$ cat config.mk
export PLATFORM = ihp-sg13g2
export DESIGN_NAME = j101_wbck
export DESIGN_NICKNAME = d
export VERILOG_FILES = /design/src/rtl/j101_wbck_pkg.sv /design/src/rtl/j101_wbck_arb.sv /design/src/rtl/j101_wbck.sv
export SDC_FILE = /design/constraint.sdc
export NUM_CORES = 1
export LEC_CHECK = 0
export BUFFER_PORTS_ARGS = -buffer_cell sg13g2_buf_2
export CORE_MARGIN = 18
export CORE_UTILIZATION = 52
export CTS_CLUSTER_SIZE = 8
export DETAILED_ROUTE_END_ITERATION = 10
export PLACE_DENSITY = 0.88
export SYNTH_ARGS = -nofsm -noshare
export SYNTH_HDL_FRONTEND = slang
export SYNTH_SLANG_ARGS = --single-unit
$ cat constraint.sdc
create_clock -name clk -period 4.1 [get_ports clk]
set_input_delay 0.205 -clock clk [delete_from_list [all_inputs] [get_ports clk]]
set_output_delay 0.205 -clock clk [all_outputs]
set_load 0.01 [all_outputs]
$ cat src/rtl/j101_wbck_pkg.sv
// j101_wbck_pkg: shared width defaults, grant encoding and helpers for the write-back stage.
// Revision 1.0 - initial release.
`default_nettype none

`ifndef J101_XLEN
  `define J101_XLEN 32
`endif
`ifndef J101_RFIDX_WIDTH
  `define J101_RFIDX_WIDTH 5
`endif
`ifndef J101_WBCK_STARVE_MAX
  `define J101_WBCK_STARVE_MAX 4
`endif
`ifndef J101_WBCK_CNT_W
  `define J101_WBCK_CNT_W 4
`endif

package j101_wbck_pkg;

  localparam int XLEN_DEF        = `J101_XLEN;
  localparam int RFIDX_W_DEF     = `J101_RFIDX_WIDTH;
  localparam int STARVE_MAX_DEF  = `J101_WBCK_STARVE_MAX;
  localparam int WBCK_CNT_W      = `J101_WBCK_CNT_W;

  typedef enum logic [1:0] {
    GNT_NONE  = 2'd0,
    GNT_ALU   = 2'd1,
    GNT_LONGP = 2'd2
  } wbck_gnt_e;

  // The arbiter guarantees the grants are one-hot or idle; longp is checked first anyway.
  function automatic wbck_gnt_e gnt_encode(input logic alu_gnt, input logic longp_gnt);
    if (longp_gnt)    return GNT_LONGP;
    else if (alu_gnt) return GNT_ALU;
    else              return GNT_NONE;
  endfunction

endpackage

`default_nettype wire

$ cat src/rtl/j101_wbck_arb.sv
// j101_wbck_arb: long-pipe-priority two-way arbiter with a saturating ALU anti-starvation streak.
// Revision 1.0 - initial release.
`default_nettype none

module j101_wbck_arb
  import j101_wbck_pkg::*;
#(
  parameter int STARVE_MAX = STARVE_MAX_DEF,
  parameter int CNT_W      = WBCK_CNT_W
) (
  input  logic clk,
  input  logic rst,
  input  logic i_alu_valid,
  input  logic i_longp_valid,
  output logic o_alu_gnt,
  output logic o_longp_gnt
);

  localparam logic [CNT_W-1:0] c_starve_max = CNT_W'(STARVE_MAX);

  if ((STARVE_MAX < 1) || (STARVE_MAX > 15)) begin : g_bad_starve_max
    $error("j101_wbck_arb: STARVE_MAX must lie in 1..15");
  end

  logic [CNT_W-1:0] r_streak;
  logic [CNT_W-1:0] w_streak_nxt;
  logic             w_starved;

  assign w_starved = (r_streak == c_starve_max);

  // Readys are held low throughout reset so nothing is accepted while the stage is cleared.
  assign o_longp_gnt = ~rst & i_longp_valid & ~(i_alu_valid & w_starved);
  assign o_alu_gnt   = ~rst & i_alu_valid & (~i_longp_valid | w_starved);

  always_comb begin
    w_streak_nxt = r_streak;
    if (!i_alu_valid || o_alu_gnt) begin
      w_streak_nxt = '0;
    end else if (o_longp_gnt && !w_starved) begin
      w_streak_nxt = r_streak + CNT_W'(1);
    end
  end

  always_ff @(posedge clk or posedge rst) begin
    if (rst) begin
      r_streak <= '0;
    end else begin
      r_streak <= w_streak_nxt;
    end
  end

endmodule

`default_nettype wire

$ cat src/rtl/j101_wbck.sv
// j101_wbck: write-back stage; arbitrates ALU vs long-pipe results and registers the regfile write port.
// Revision 1.0 - initial release.
`default_nettype none

module j101_wbck
  import j101_wbck_pkg::*;
#(
  parameter int STARVE_MAX = STARVE_MAX_DEF,
  parameter int XLEN       = XLEN_DEF,
  parameter int RFIDX_W    = RFIDX_W_DEF
) (
  input  logic               clk,
  input  logic               rst,
  input  logic               alu_wbck_i_valid,
  output logic               alu_wbck_i_ready,
  input  logic [XLEN-1:0]    alu_wbck_i_wdat,
  input  logic [RFIDX_W-1:0] alu_wbck_i_rdidx,
  input  logic               longp_wbck_i_valid,
  output logic               longp_wbck_i_ready,
  input  logic [XLEN-1:0]    longp_wbck_i_wdat,
  input  logic [RFIDX_W-1:0] longp_wbck_i_rdidx,
  input  logic               longp_wbck_i_err,
  output logic               wbck_dest_wen,
  output logic [RFIDX_W-1:0] wbck_dest_idx,
  output logic [XLEN-1:0]    wbck_dest_dat,
  output logic               longp_excp_o
);

  logic               w_alu_gnt;
  logic               w_longp_gnt;
  wbck_gnt_e          w_sel;
  logic               w_wen;
  logic               w_excp;
  logic [RFIDX_W-1:0] w_idx;
  logic [XLEN-1:0]    w_dat;

  logic               r_wen;
  logic               r_excp;
  logic [RFIDX_W-1:0] r_idx;
  logic [XLEN-1:0]    r_dat;

  j101_wbck_arb #(
    .STARVE_MAX (STARVE_MAX),
    .CNT_W      (WBCK_CNT_W)
  ) u_arb (
    .clk           (clk),
    .rst           (rst),
    .i_alu_valid   (alu_wbck_i_valid),
    .i_longp_valid (longp_wbck_i_valid),
    .o_alu_gnt     (w_alu_gnt),
    .o_longp_gnt   (w_longp_gnt)
  );

  assign alu_wbck_i_ready   = w_alu_gnt;
  assign longp_wbck_i_ready = w_longp_gnt;

  // A faulting long-pipe result still updates idx/dat but turns the write into an exception slot.
  always_comb begin
    w_sel  = gnt_encode(w_alu_gnt, w_longp_gnt);
    w_wen  = 1'b0;
    w_excp = 1'b0;
    w_idx  = r_idx;
    w_dat  = r_dat;
    case (w_sel)
      GNT_ALU: begin
        w_wen = 1'b1;
        w_idx = alu_wbck_i_rdidx;
        w_dat = alu_wbck_i_wdat;
      end
      GNT_LONGP: begin
        w_wen  = ~longp_wbck_i_err;
        w_excp = longp_wbck_i_err;
        w_idx  = longp_wbck_i_rdidx;
        w_dat  = longp_wbck_i_wdat;
      end
      default: begin
      end
    endcase
  end

  always_ff @(posedge clk or posedge rst) begin
    if (rst) begin
      r_wen  <= 1'b0;
      r_excp <= 1'b0;
      r_idx  <= '0;
      r_dat  <= '0;
    end else begin
      r_wen  <= w_wen;
      r_excp <= w_excp;
      r_idx  <= w_idx;
      r_dat  <= w_dat;
    end
  end

  assign wbck_dest_wen = r_wen;
  assign wbck_dest_idx = r_idx;
  assign wbck_dest_dat = r_dat;
  assign longp_excp_o  = r_excp;

endmodule

`default_nettype wire

# Word level (Yosys, flattened, before mapping)
# Cells that the tools add are included.
# Widths: inputs -> output; s select.
[totals]
register_bits = 43
inputBits = 79
word_cells = 33
[op_classes]
add_sub_neg = 1
n_eq_ne = 3
muxes = 8
bitwise = 10
reduce_logical = 6
[ops]
columns = ["cell", "n"]
rows = [
  ["$pmux 32 s2", 1],
  ["$pmux 5 s2", 1],
  ["$mux 4", 2],
  ["$and 1x1->1", 5],
  ["$add 4x1->4 const B", 1],
  ["$eq 4x3->1 const B", 1],
  ["$not 1->1", 4],
  ["$reduce_bool 2->1", 2],
  ["$eq 2x1->1 const B", 1],
  ["$eq 2x2->1 const B", 1],
  ["$logic_not 1->1", 2],
  ["$mux 1", 2],
  ["$mux 2", 1],
  ["$pmux 1 s2", 1],
  ["$logic_and 1x1->1", 1],
  ["$logic_or 1x1->1", 1],
  ["$or 1x1->1", 1],
]

# Logic depth before layout (Yosys ltp)
# Gate-level depths: netlist (run 1).
[logic_depth]
depth_word = 7
mapped_depth = 7
depth_no_buf = 4

# By module
# From an unflattened synthesis (run 1), not the netlist that was laid out.
[unflattened]
hier_cells = 156
hier_area_um2 = 3913.6
[by_module_without_submodules]
columns = ["mod", "instances", "cells_each", "area_per_inst_um2", "seq_area_each_um2"]
rows = [
  ["j101_wbck", 1, 125, 3478.2, 1910.6],
  ["j101_wbck_arb", 1, 31, 435.4, 196.0],
]

# Least setup slack after synthesis (run 1)
# No wires, ideal clock.
[synth_timing]
path_type = "input to register"
startpoint = "in rst"
endpoint = "reg r_dat[27], in the netlist wbck_dest_dat[27]"
setup_ns = 0.126
t_arrival_ns = 1.461
required_time_ns = 3.974
slack_ns = 2.513
path_stages = 7
path_cell_list = "buf_8 -> inv_1 -> o21ai_1 -> buf_2 -> buf_2 -> a22oi_1 -> o21ai_1"
[synth_between]
elab_chain_len = 7
elab_cells_between_ends = 11
[synth_rtl]
columns = ["element", "line", "source"]
rows = [
  ["start, declared", "j101_wbck.sv:13", "input logic rst,"],
  ["$not 1->1 (*)", "j101_wbck_arb.sv:32, j101_wbck_arb.sv:33", ""],
  ["$and 1x1->1 (2 in series)", "j101_wbck_arb.sv:33", "assign o_alu_gnt = ~rst & i_alu_valid & (~i_longp_valid | w_starved);"],
  ["$mux 1", "j101_wbck_pkg.sv:34", "else if (alu_gnt) return GNT_ALU;"],
  ["$mux 2 (*)", "j101_wbck_pkg.sv:33", "if (longp_gnt) return GNT_LONGP;"],
  ["$eq 2x2->1 / $eq 2x1->1 (equally long branches)", "j101_wbck.sv:64", "case (w_sel)"],
  ["$pmux 32 s2 / $reduce_bool 2->1 (equally long branches)", "n/a", ""],
  ["end signal, assigned", "j101_wbck.sv:91", "r_dat <= w_dat;"],
  ["end, declared", "j101_wbck.sv:40", "logic [XLEN-1:0] r_dat;"],
]
# Mark *: on every way between the ends. The rest lies on a longest branch, timed or not.
# A chain may end at the register's enable or synchronous reset.

# Final worst setup path (run 1)
[layout_timing]
startpoint = "reg u_arb.r_streak[0]"
endpoint = "reg r_dat[1], in the netlist wbck_dest_dat[1]"
[layout_between]
elab_chain_len = 7
elab_cells_between_ends = 12
[layout_rtl]
columns = ["element", "line", "source"]
rows = [
  ["start, declared", "j101_wbck_arb.sv:25", "logic [CNT_W-1:0] r_streak;"],
  ["start signal, assigned", "j101_wbck_arb.sv:48", "r_streak <= w_streak_nxt;"],
  ["$eq 4x3->1 (*)", "j101_wbck_arb.sv:29", "assign w_starved = (r_streak == c_starve_max);"],
  ["$or 1x1->1 / $and 1x1->1 (equally long branches)", "j101_wbck_arb.sv:33, j101_wbck_arb.sv:32", ""],
  ["$and 1x1->1 / $not 1->1 (equally long branches)", "j101_wbck_arb.sv:33, j101_wbck_arb.sv:32", ""],
  ["$mux 1 / $and 1x1->1 (equally long branches)", "j101_wbck_pkg.sv:34, j101_wbck_arb.sv:32", ""],
  ["$mux 2 (*)", "j101_wbck_pkg.sv:33", ""],
  ["$eq 2x2->1 / $eq 2x1->1 (equally long branches)", "j101_wbck.sv:64", ""],
  ["$pmux 32 s2 / $reduce_bool 2->1 (equally long branches)", "n/a", ""],
]
# Marked as above.

==> results by group, run 1 <==
Synth
  – Share of the synthesized area in the top cell type: 50.8%
  – Register area share after synthesis: 50.8%
  – Netlist cell types: 21
  – Synth warnings: 1
  – Post-Syn Area per Cell: 16.4 um2
  – Post-synth top area cell: dfrbpq_1
  – Top_reg_cell synth: dfrbpq_1
  – Post-Syn Area: 4150 um2
  – Mapped Cells: 253
  – Synth top area cells: dfrbpq_1, o21ai_1, a22oi_1
  – Count leader, synth: o21ai_1
  – Post-synth net total: 332
  – Top cells by count, synth: o21ai_1, dfrbpq_1, and2_1
  – #FFs+latches synth: 43

Clocking
  – Clock buffer depth: 2
  – Number of clock sinks: 43
  – Post_cts resized: 0
  – H-tree depth: 3
  – Clock Latency Late Sink: 220 ps
  – CTS clk-pin slew, worst paths: 50 ps
  – CTS buffer count: 9
  – TritonCTS clock tree: done
  – Setup bufs post-CTS: 0
  – # hold bufs at CTS: 0
  – Clk root buf: buf_4

Timing
  – Final setup viols: 0
  – Slew Limit Fails: 0
  – Slew HR: 87.5%
  – Fin. Hold Viols: 0
  – Max-fanout violation count: 0
  – Slew of the pin with the lowest slew margin: 312 ps
  – Setup TNS: 0 ps
  – Tmin final: 1590 ps
  – RSZ-0062 raised after global routing: no
  – Achievable frequency: 630 MHz
  – Period utilization: 38.7%
  – Clock Skews: 3.96 ps

Routing
  – Wire length on Metal3: 4810 um
  – Wirelength, routed: 10600 um
  – Antenna-violating nets left: 0
  – Vias: 2377
  – Metal2 wire length: 5430 um
  – Drt pass-1 iters: 4
  – DR vias/cell: 5.94
  – # DRC: 0
  – WL Metal4: 367 um
  – Max Used Layer: Metal4
  – DR iter-0 viols: 102
  – Routed len/inst: 26.5 um

Setup path
  – Critical path class: flip-flop to flip-flop
  – FF-to-FF Start: u_arb.r_streak[0]$_DFFE_PP0P_
  – Worst EP required: 4190 ps
  – Max FO, Critical Path: 8
  – Critical Path AT: 1670 ps
  – Reg-to-Reg End: wbck_dest_dat[1]$_DFFE_PP0P_
  – Setup crit start: u_arb.r_streak[0]$_DFFE_PP0P_
  – Startpoint Class: flip-flop
  – Reg2Reg Setup Slack: 2510 ps
  – Endpoint type of the worst setup path: flip-flop
  – CP endpoint: wbck_dest_dat[1]$_DFFE_PP0P_
  – Worst r2r path cells: 7

Die
  – Die Ht: 125 um
  – Die W: 125 um
  – Cell Rows: 23
  – Well Taps: 0
  – Core area: 7720 um2
  – Initial core utilization: 53.8%
  – Io pins: 120
  – Die Area: 15700 um2

Final layout
  – Number of diodes: 0
  – Register area: 2110 um2
  – Multi-input gate area: 1730 um2
  – FILL cells: 385
  – Nets: 476
  – Non-filler cells in the finished layout: 400
  – Share of post-route cells with drive strength above 1: 32.5%
  – Area Overhead vs Synth: 29.4%

Global routing
  – First-pass GRT wire length: 16000 um
  – Gr ovfl total: 0
  – Initial antenna violation count: 0
  – Largest net degree at the start of global routing: 9
  – GRT Total Usage: 9.19%
  – Vias in the first global route: 2417

Pwr
  – P_leak: 0.181 uW
  – VDD IR max: 1040 uV
  – Pwr/cell area: 181 nW/um2

Min path
  – Worst hold-check path type: primary input to flip-flop

Place
  – GPL Wtd Cong: 0.576
  – Placed insts: 386
  – Post-DP HPWL: 8730 um
  – Port Buffer Count: 119

Job
  – Maxcap violations: 0

Status
  – Status: finished clean
[cell usage in the layout, fill, tap and decap left out]
cell	instances
a21o_1	1
a21oi_1	4
a22oi_1	37
and2_1	38
buf_1	39
buf_2	119
buf_4	9
dfrbpq_1	43
inv_1	8
nand2_1	4
nand2b_1	3
nand2b_2	1
nand3_1	3
nor2_1	3
nor2b_1	2
nor3_1	2
nor3_2	1
o21ai_1	80
or2_1	1
or3_1	2
[state kept, by name, summed over array words and instances, names as in the netlist]
| register | flops |
|---|---|
| wbck_dest_dat | 32 |
| wbck_dest_idx | 5 |
| u_arb.r_streak | 4 |
| longp_excp_o | 1 |
| wbck_dest_wen | 1 |
[per-layer routing]
metal	up-vias	global-route usage [%]
Metal3	72	14.4
Metal5	-	0
Metal1	1239	-
Metal2	1066	23.5
Metal4	0	0
[where the power goes]
part | internal [uW] | switching, uW
clock network | 84.3 | 92.6
logic | 75.8 | 81.1
registers | 623 | 18.3
total | 783 | 192
[worst min path at each step]
stage          slack (ps)                           from  cells past startpoint                            end
6_report              140               longp_wbck_i_err                      2         longp_excp_o$_DFF_PP0_
5_1_grt               120               longp_wbck_i_err                      2         longp_excp_o$_DFF_PP0_
4_1_cts               130               longp_wbck_i_err                      2         longp_excp_o$_DFF_PP0_
3_5_place_dp          330   wbck_dest_idx[0]$_DFFE_PP0P_                      2   wbck_dest_idx[0]$_DFFE_PP0P_
3_3_place_gp          320  wbck_dest_dat[30]$_DFFE_PP0P_                      2  wbck_dest_dat[30]$_DFFE_PP0P_
2_1_floorplan         290               longp_wbck_i_err                      1         longp_excp_o$_DFF_PP0_
[through the flow]
stage                     power [uW]  setup slack (ps)  instance area (um2)  utilization [%]  hold WS [ps]
after floorplan                  719              2510                 4150                -           292
after global routing            1010              2390                 5370             69.6           125
after CTS                        981              2550                 5370             69.6           135
after global placement           798              2630                 5210             67.5           320
final                            975              2510                 5370             69.6           144
after detailed placement         803              2540                 5210             67.5           327
[cells by family (layout without fill, tap and decap cells)]
kind of cell	after synthesis	in the layout	synth area share (%)
compound gates	122	122	28.3
simple gates	60	60	13.3
flops	43	43	50.8
buf+inv	28	175	7.61
[worst max-delay path, cell delays in order (launching register included)]
cell	delay, ps
dfrbpq_1	240
or2_1	160
nor3_2	230
buf_1	220
buf_1	200
buf_1	210
o21ai_1	100
o21ai_1	100
[layout make-up]
| cell class | instances | share of cell area (%) |
|---|---|---|
| repair buffers | 158 | 25.4 |
| clock buffers | 9 | 2.43 |
| flip-flops and latches | 43 | 39.2 |
| multi-input cells | 182 | 32.2 |
| clock inverters | 5 | 0.507 |
| inverters | 3 | 0.304 |
Note: power is estimated with default switching activity, not from simulation.
==> run 2: changes to the inputs <==
- ABC_AREA: unset -> 1
- CORE_UTILIZATION: 52 -> 50
- PLACE_DENSITY: 0.88 -> 0.82
- clock period: 4.1 -> 1.5 ns (I/O delays scaled with it)
==> results by group, run 2 <==
Status
  – Status: finished clean

Timing
  – Max-fanout violation count: 0 (unchanged)
  – Setup TNS: 0 ps (unchanged)
  – Setup ws final: 260 ps (-2250 ps)
  – Achievable frequency: 807 MHz (+28%)
  – RSZ-0062 raised after global routing: no
  – Slew HR: 90.5% (+2.9 points)
  – Period utilization: 82.6% (+44 points)
  – Slew of the pin with the lowest slew margin: 239 ps (-73.3 ps)
  – Fin. Hold Viols: 0 (unchanged)
  – Tmin final: 1240 ps (-346 ps)
  – Final setup viols: 0 (unchanged)
  – Slew Limit Fails: 0 (unchanged)
  – Clock Skews: 4.86 ps (+0.894 ps)
  – Worst hold margin: 52.7 ps (-91.4 ps)

Synth
  – Post-Syn Area: 4770 um2 (+15%)
  – Count leader, synth: nand2_1
  – Post-Syn Area per Cell: 13.4 um2 (-18%)
  – Share of the synthesized area in the top cell type: 44.2% (-6.6 points)
  – Top_reg_cell synth: dfrbpq_1
  – Synth top area cells: dfrbpq_1, nand2_1, nand3_1
  – Netlist cell types: 17 (-19%)
  – Synth warnings: 1 (unchanged)
  – Mapped Cells: 355 (+40%)
  – Post-synth net total: 434 (+31%)
  – Top cells by count, synth: nand2_1, inv_1, nand3_1
  – Register area share after synthesis: 44.2% (-6.6 points)
  – #FFs+latches synth: 43 (unchanged)
  – Post-synth top area cell: dfrbpq_1

Clocking
  – Post_cts resized: 0 (unchanged)
  – CTS clk-pin slew, worst paths: 40 ps (about the same)
  – Setup bufs post-CTS: 0 (unchanged)
  – H-tree depth: 3 (unchanged)
  – Clk root buf: buf_4
  – Clock Latency Late Sink: 230 ps (about the same)
  – CTS buffer count: 9 (unchanged)
  – Number of clock sinks: 43 (unchanged)
  – TritonCTS clock tree: done
  – Clock buffer depth: 2 (unchanged)

Final layout
  – Nets: 581 (+22%)
  – Most common cell after layout, fill and taps aside: buf_2
  – Share of post-route cells with drive strength above 1: 31.3% (-1.2 points)
  – Area Overhead vs Synth: 22.9%
  – Most frequent cells in the layout: buf_2, nand2_1, inv_1
  – Max reg flops: 32 (unchanged)
  – Number of diodes: 0 (unchanged)

Global routing
  – First-pass GRT wire length: 17000 um (+5.8%)
  – Vias in the first global route: 2616 (+8.2%)
  – Largest net degree at the start of global routing: 9 (unchanged)
  – GRT Total Usage: 8.67% (-0.52 points)
  – Initial antenna violation count: 0 (unchanged)
  – Gr ovfl total: 0 (unchanged)

Die
  – Cell Rows: 25 (+8.7%)
  – Die W: 134 um (+6.6%)
  – Initial core utilization: 52.0% (-1.8 points)
  – Die Ht: 134 um (+6.6%)
  – Well Taps: 0 (unchanged)
  – Io pins: 120 (unchanged)
  – Core area: 9160 um2 (+19%)
  – Die Area: 17900 um2 (+14%)

Routing
  – # DRC: 0 (unchanged)
  – DR iter-0 viols: 174 (+71%)
  – Wire length on Metal3: 4690 um (-2.6%)
  – Antenna-violating nets left: 0 (unchanged)
  – WL Metal4: 236 um (-36%)
  – Vias: 2584 (+8.7%)
  – Metal2 wire length: 6080 um (+12%)
  – Drt pass-1 iters: 4 (unchanged)
  – DR vias/cell: 5.12 (-14%)
  – Wirelength, routed: 11000 um (+3.7%)
  – Routed len/inst: 21.8 um (-18%)

Place
  – Post-DP HPWL: 9050 um (+3.6%)
  – Place WS: 274 ps (-2260 ps)
  – GPL Wtd Cong: 0.545 (-5.3%)
  – Port Buffer Count: 119 (unchanged)

Setup path
  – Endpoint type of the worst setup path: flip-flop
  – Delay-heaviest family, CP: simple AND/OR/NAND/NOR gates
  – Worst EP required: 1610 ps (-2580 ps)
  – Slowest Stage Delay on Critical Path: 210 ps (-30 ps)
  – CP Buf/Inv Count: 2 (-1)
  – Critical Path AT: 1350 ps (-320 ps)
  – Slowest-stage cell, CP: dfrbpq_1
  – Critical path class: flip-flop to flip-flop
  – Max FO, Critical Path: 8 (unchanged)
  – Startpoint Class: flip-flop
  – CP cell instances: nor2_2, nand3_1, nand2_2, buf_2, buf_2, nand2_1, nand3_1, nand2_1

Pwr
  – Pwr/cell area: 466 nW/um2 (+160%)
  – Power, Total: 2730 uW (+180%)
  – P_leak: 0.238 uW (+31%)
  – VDD IR max: 4380 uV (+320%)

Job
  – Maxcap violations: 0 (unchanged)

Min path
  – Worst hold-check path type: primary input to flip-flop
-- run 2: per-layer routing --
layer	global-route usage, %	vias up	share of wire [%]
Metal5	0	-	0
Metal4	0	0	2.1
Metal3	12.4	43	43
Metal2	23.7	1147	55
Metal1	-	1394	-
-- run 2: logic make-up (layout without fill, tap and decap cells) --
family                 count (synthesis)  after routing  synth area share, %
AND/OR/NAND/NOR                      206            206                 36.3
buffers and inverters                100            250                 18.2
flip-flops                            43             43                 44.2
AO/OA/AOI/OAI                          5              5                0.952
XOR/XNOR                               1              1                0.305
-- run 2: path summary, 6_finish.rpt --
kind	from	cells past startpoint	endpoint	slack, ps
max in group asynchronous	rst	4	wbck_dest_dat[7]$_DFFE_PP0P_	720
worst max-delay path	u_arb.r_streak[0]$_DFFE_PP0P_	8	wbck_dest_dat[1]$_DFFE_PP0P_	260
worst max register to register	u_arb.r_streak[0]$_DFFE_PP0P_	8	wbck_dest_dat[1]$_DFFE_PP0P_	260
worst min register to register	wbck_dest_dat[28]$_DFFE_PP0P_	2	wbck_dest_dat[28]$_DFFE_PP0P_	290
min in group asynchronous	rst	2	wbck_dest_dat[27]$_DFFE_PP0P_	230
worst min-delay path	alu_wbck_i_valid	3	u_arb.r_streak[2]$_DFFE_PP0P_	50
-- run 2: tightest hold or removal path, delay by kind of cell --
family,cells,cell delay [ps]
buf+inv,1,80
simple gates,2,100
-- run 2: final cells by class --
class / instances / area [um2]
Sequential cell: 43 / 2110
Clock inverter: 5 / 27.2
Timing Repair Buffer: 155 / 1360
Inverter: 81 / 448
Fill cell: 499 / 3300
Multi-Input combinational cell: 212 / 1790
Clock buffer: 9 / 131
-- run 2: power by group --
part	switching [uW]	total [uW]	internal [uW]
Clock	264	494	231
Combinational	244	465	221
Sequential	54.6	1770	1720
-- run 2: timing repair --
item,4_1_cts,5_1_grt
endpoints found under the setup margin,0,0
hold endpoints to repair,1,0
hold buffers,1,0
-- run 2: per-stage QoR --
stage                     std cells  utilization (%)  area (um2)
after global placement          490             62.0        5680
after global routing            505             63.9        5860
after detailed placement        490             62.0        5680
after CTS                       505             63.9        5860
after floorplan                 355                -        4770
final                           505             63.9        5860
==> run 3: changes to the inputs <==
- CORE_UTILIZATION: 50 -> 45
- PLACE_DENSITY: 0.82 -> 0.78
- clock period: 1.5 -> 1 ns (I/O delays scaled with it)
==> results by group, run 3 (same netlist as run 2, synthesis figures left out) <==
Setup path
  – Reg-to-Reg End: wbck_dest_dat[29]$_DFFE_PP0P_
  – Worst r2r path cells: 9 (+1)
  – Worst EP required: 1110 ps (-500 ps)
  – Levels on crit path: 9 (+1)
  – CP Buf/Inv Count: 4 (+2)
  – FF-to-FF Start: u_arb.r_streak[2]$_DFFE_PP0P_
  – Critical Path Most Common Cell: nand3_1
  – Slowest Stage Delay on Critical Path: 190 ps (-20 ps)
  – Reg2Reg Setup Slack: -20 ps (-280 ps)
  – Startpoint Class: flip-flop
  – Critical Path AT: 1130 ps (-220 ps)
  – Endpoint type of the worst setup path: flip-flop
  – Critical path class: flip-flop to flip-flop
  – Delay-heaviest family, CP: simple AND/OR/NAND/NOR gates
  – Slowest-stage cell, CP: dfrbpq_2
  – CP cell instances: inv_2, nor2_2, nand3_1, buf_2, buf_8, buf_16, nand3_1, nand3_1, nand2_1
  – Max FO, Critical Path: 8 (unchanged)

Global routing
  – Gr busiest metal: Metal2
  – Metal3 GRT Util: 11.5% (-0.89 points)
  – GRT Total Usage: 7.81% (-0.86 points)
  – Vias in the first global route: 2665 (+1.9%)
  – Gr ovfl total: 0 (unchanged)
  – First-pass GRT wire length: 16700 um (-1.5%)
  – GRT Metal4 Usage: 0% (unchanged)
  – Largest net degree at the start of global routing: 9 (unchanged)
  – Initial antenna violation count: 0 (unchanged)
  – GR Util Metal2: 21.0% (-2.8 points)

Routing
  – DR vias/cell: 4.94 (-3.4%)
  – Vias: 2596 (+0.46%)
  – Antenna-violating nets left: 0 (unchanged)
  – DR iter-0 viols: 153 (-12%)
  – Drt pass-1 iters: 4 (unchanged)
  – Wirelength, routed: 11300 um (+3.0%)
  – Routed len/inst: 21.6 um (-0.92%)
  – # DRC: 0 (unchanged)

Pwr
  – Pwr/cell area: 651 nW/um2 (+39%)
  – P_leak: 0.263 uW (+11%)
  – VDD IR max: 7710 uV (+76%)

Timing
  – Final setup viols: 2 (+2)
  – Slew HR: 90.7% (+0.22 points)
  – RSZ-0062 raised after global routing: yes
  – Tmin final: 1020 ps (-220 ps)
  – Achievable frequency: 981 MHz (+22%)
  – Fin. Hold Viols: 0 (unchanged)
  – Setup TNS: -29.3 ps (-29.3 ps)
  – Period utilization: 102% (+19 points)
  – Worst hold margin: 22.0 ps (-30.7 ps)
  – Clock Skews: 2.98 ps (-1.88 ps)
  – Max-fanout violation count: 0 (unchanged)
  – Setup ws final: -19.4 ps (-280 ps)
  – Slew Limit Fails: 0 (unchanged)
  – Slew of the pin with the lowest slew margin: 233 ps (-5.49 ps)

Final layout
  – Max reg flops: 32 (unchanged)
  – Most frequent cells in the layout: buf_2, nand2_1, inv_1
  – Area Overhead vs Synth: 34.4%
  – Nets: 601 (+3.4%)
  – FILL cells: 570 (+14%)
  – Number of diodes: 0 (unchanged)
  – Share of post-route cells with drive strength above 1: 35.8% (+4.5 points)
  – Most common cell after layout, fill and taps aside: buf_2
  – Register area: 2110 um2 (+0.17%)
  – Multi-input gate area: 1790 um2 (+0.20%)

Die
  – Die W: 139 um (+4.0%)
  – Initial core utilization: 47.4% (-4.6 points)
  – Well Taps: 0 (unchanged)
  – Core area: 10000 um2 (+9.7%)
  – Io pins: 120 (unchanged)
  – Die Area: 19300 um2 (+8.1%)
  – Cell Rows: 26 (+4.0%)
  – Die Ht: 139 um (+4.0%)

Min path
  – Hold Path Cell Cnt: 3 (unchanged)
  – Worst hold-check path type: primary input to flip-flop
  – Hold Path End: u_arb.r_streak[2]$_DFFE_PP0P_
  – Hold Path Origin: alu_wbck_i_valid

Clocking
  – CTS clk-pin slew, worst paths: 40 ps (about the same)
  – Clock buffer depth: 2 (unchanged)
  – CTS buffer count: 9 (unchanged)
  – Clock Latency Late Sink: 230 ps (about the same)
  – TritonCTS clock tree: done
  – Number of clock sinks: 43 (unchanged)
  – Clk root buf: buf_4
  – H-tree depth: 3 (unchanged)

Place
  – Place WS: -104 ps (-378 ps)
  – GPL Wtd Cong: 0.543 (-0.42%)
  – Post-DP HPWL: 9120 um (+0.77%)
  – Port Buffer Count: 119 (unchanged)

Status
  – Status: finished, violations left
  – Violated checks: negative setup slack

Job
  – Maxcap violations: 0 (unchanged)
-- run 3: cell count changes in the layout (fill, tap and decap cells not counted), sizes merged --
cell,delta
buf,+20
-- run 3: layout make-up --
cell class	count	area share, %
clock buffer	9	2.04
clock inverter	5	0.425
inverter	81	7.28
multi-input combinational	212	28.0
sequential	43	32.9
timing repair buffer	175	29.3
-- run 3: worst register-to-register path: stages (launching register included) --
cell	delay, ps
dfrbpq_2	190
inv_2	30
nor2_2	60
nand3_1	120
buf_2	140
buf_8	100
buf_16	80
nand3_1	30
nand3_1	90
nand2_1	60
-- run 3: per-stage QoR --
step / util (%) / instance area, um2 / std cells / power [uW]
2_1_floorplan: - / 4770 / 355 / 3070
3_3_place_gp: 57.7 / 5800 / 497 / 3390
3_5_place_dp: 57.7 / 5800 / 497 / 3410
4_1_cts: 60.4 / 6070 / 516 / 4150
5_1_grt: 63.8 / 6410 / 525 / 4380
6_report: 63.8 / 6410 / 525 / 4170
-- run 3: repair_timing --
item,4_1_cts,5_1_grt
hold buffers,1,0
resized for setup,12,31
setup buffers,4,9
setup endpoints to repair,37,33
pin swaps,1,35
endpoints found under the hold margin,2,0
gates cloned,0,0
-- run 3: how the worst max path moves through the flow --
stage,start,endpoint,slack [ps]
floorplan,u_arb.r_streak[0]$_DFFE_PP0P_,wbck_dest_dat[0]$_DFFE_PP0P_,160
global placement,u_arb.r_streak[2]$_DFFE_PP0P_,wbck_dest_dat[0]$_DFFE_PP0P_,-50
detailed placement,u_arb.r_streak[2]$_DFFE_PP0P_,wbck_dest_dat[29]$_DFFE_PP0P_,-100
CTS,u_arb.r_streak[2]$_DFFE_PP0P_,wbck_dest_dat[7]$_DFFE_PP0P_,3
global route,u_arb.r_streak[2]$_DFFE_PP0P_,wbck_dest_dat[29]$_DFFE_PP0P_,-90
finish,u_arb.r_streak[2]$_DFFE_PP0P_,wbck_dest_dat[29]$_DFFE_PP0P_,-20
-- run 3: power by group --
group	switching [uW]	internal, uW
Sequential	75.4	2580
Combinational	386	400
Clock	381	345
-- run 3: routing by layer --
metal | wire length, um | vias to the layer above
Metal1 | - | 1437
Metal2 | 6570 | 1120
Metal3 | 4590 | 39
Metal4 | 169 | 0
Metal5 | 0 | -
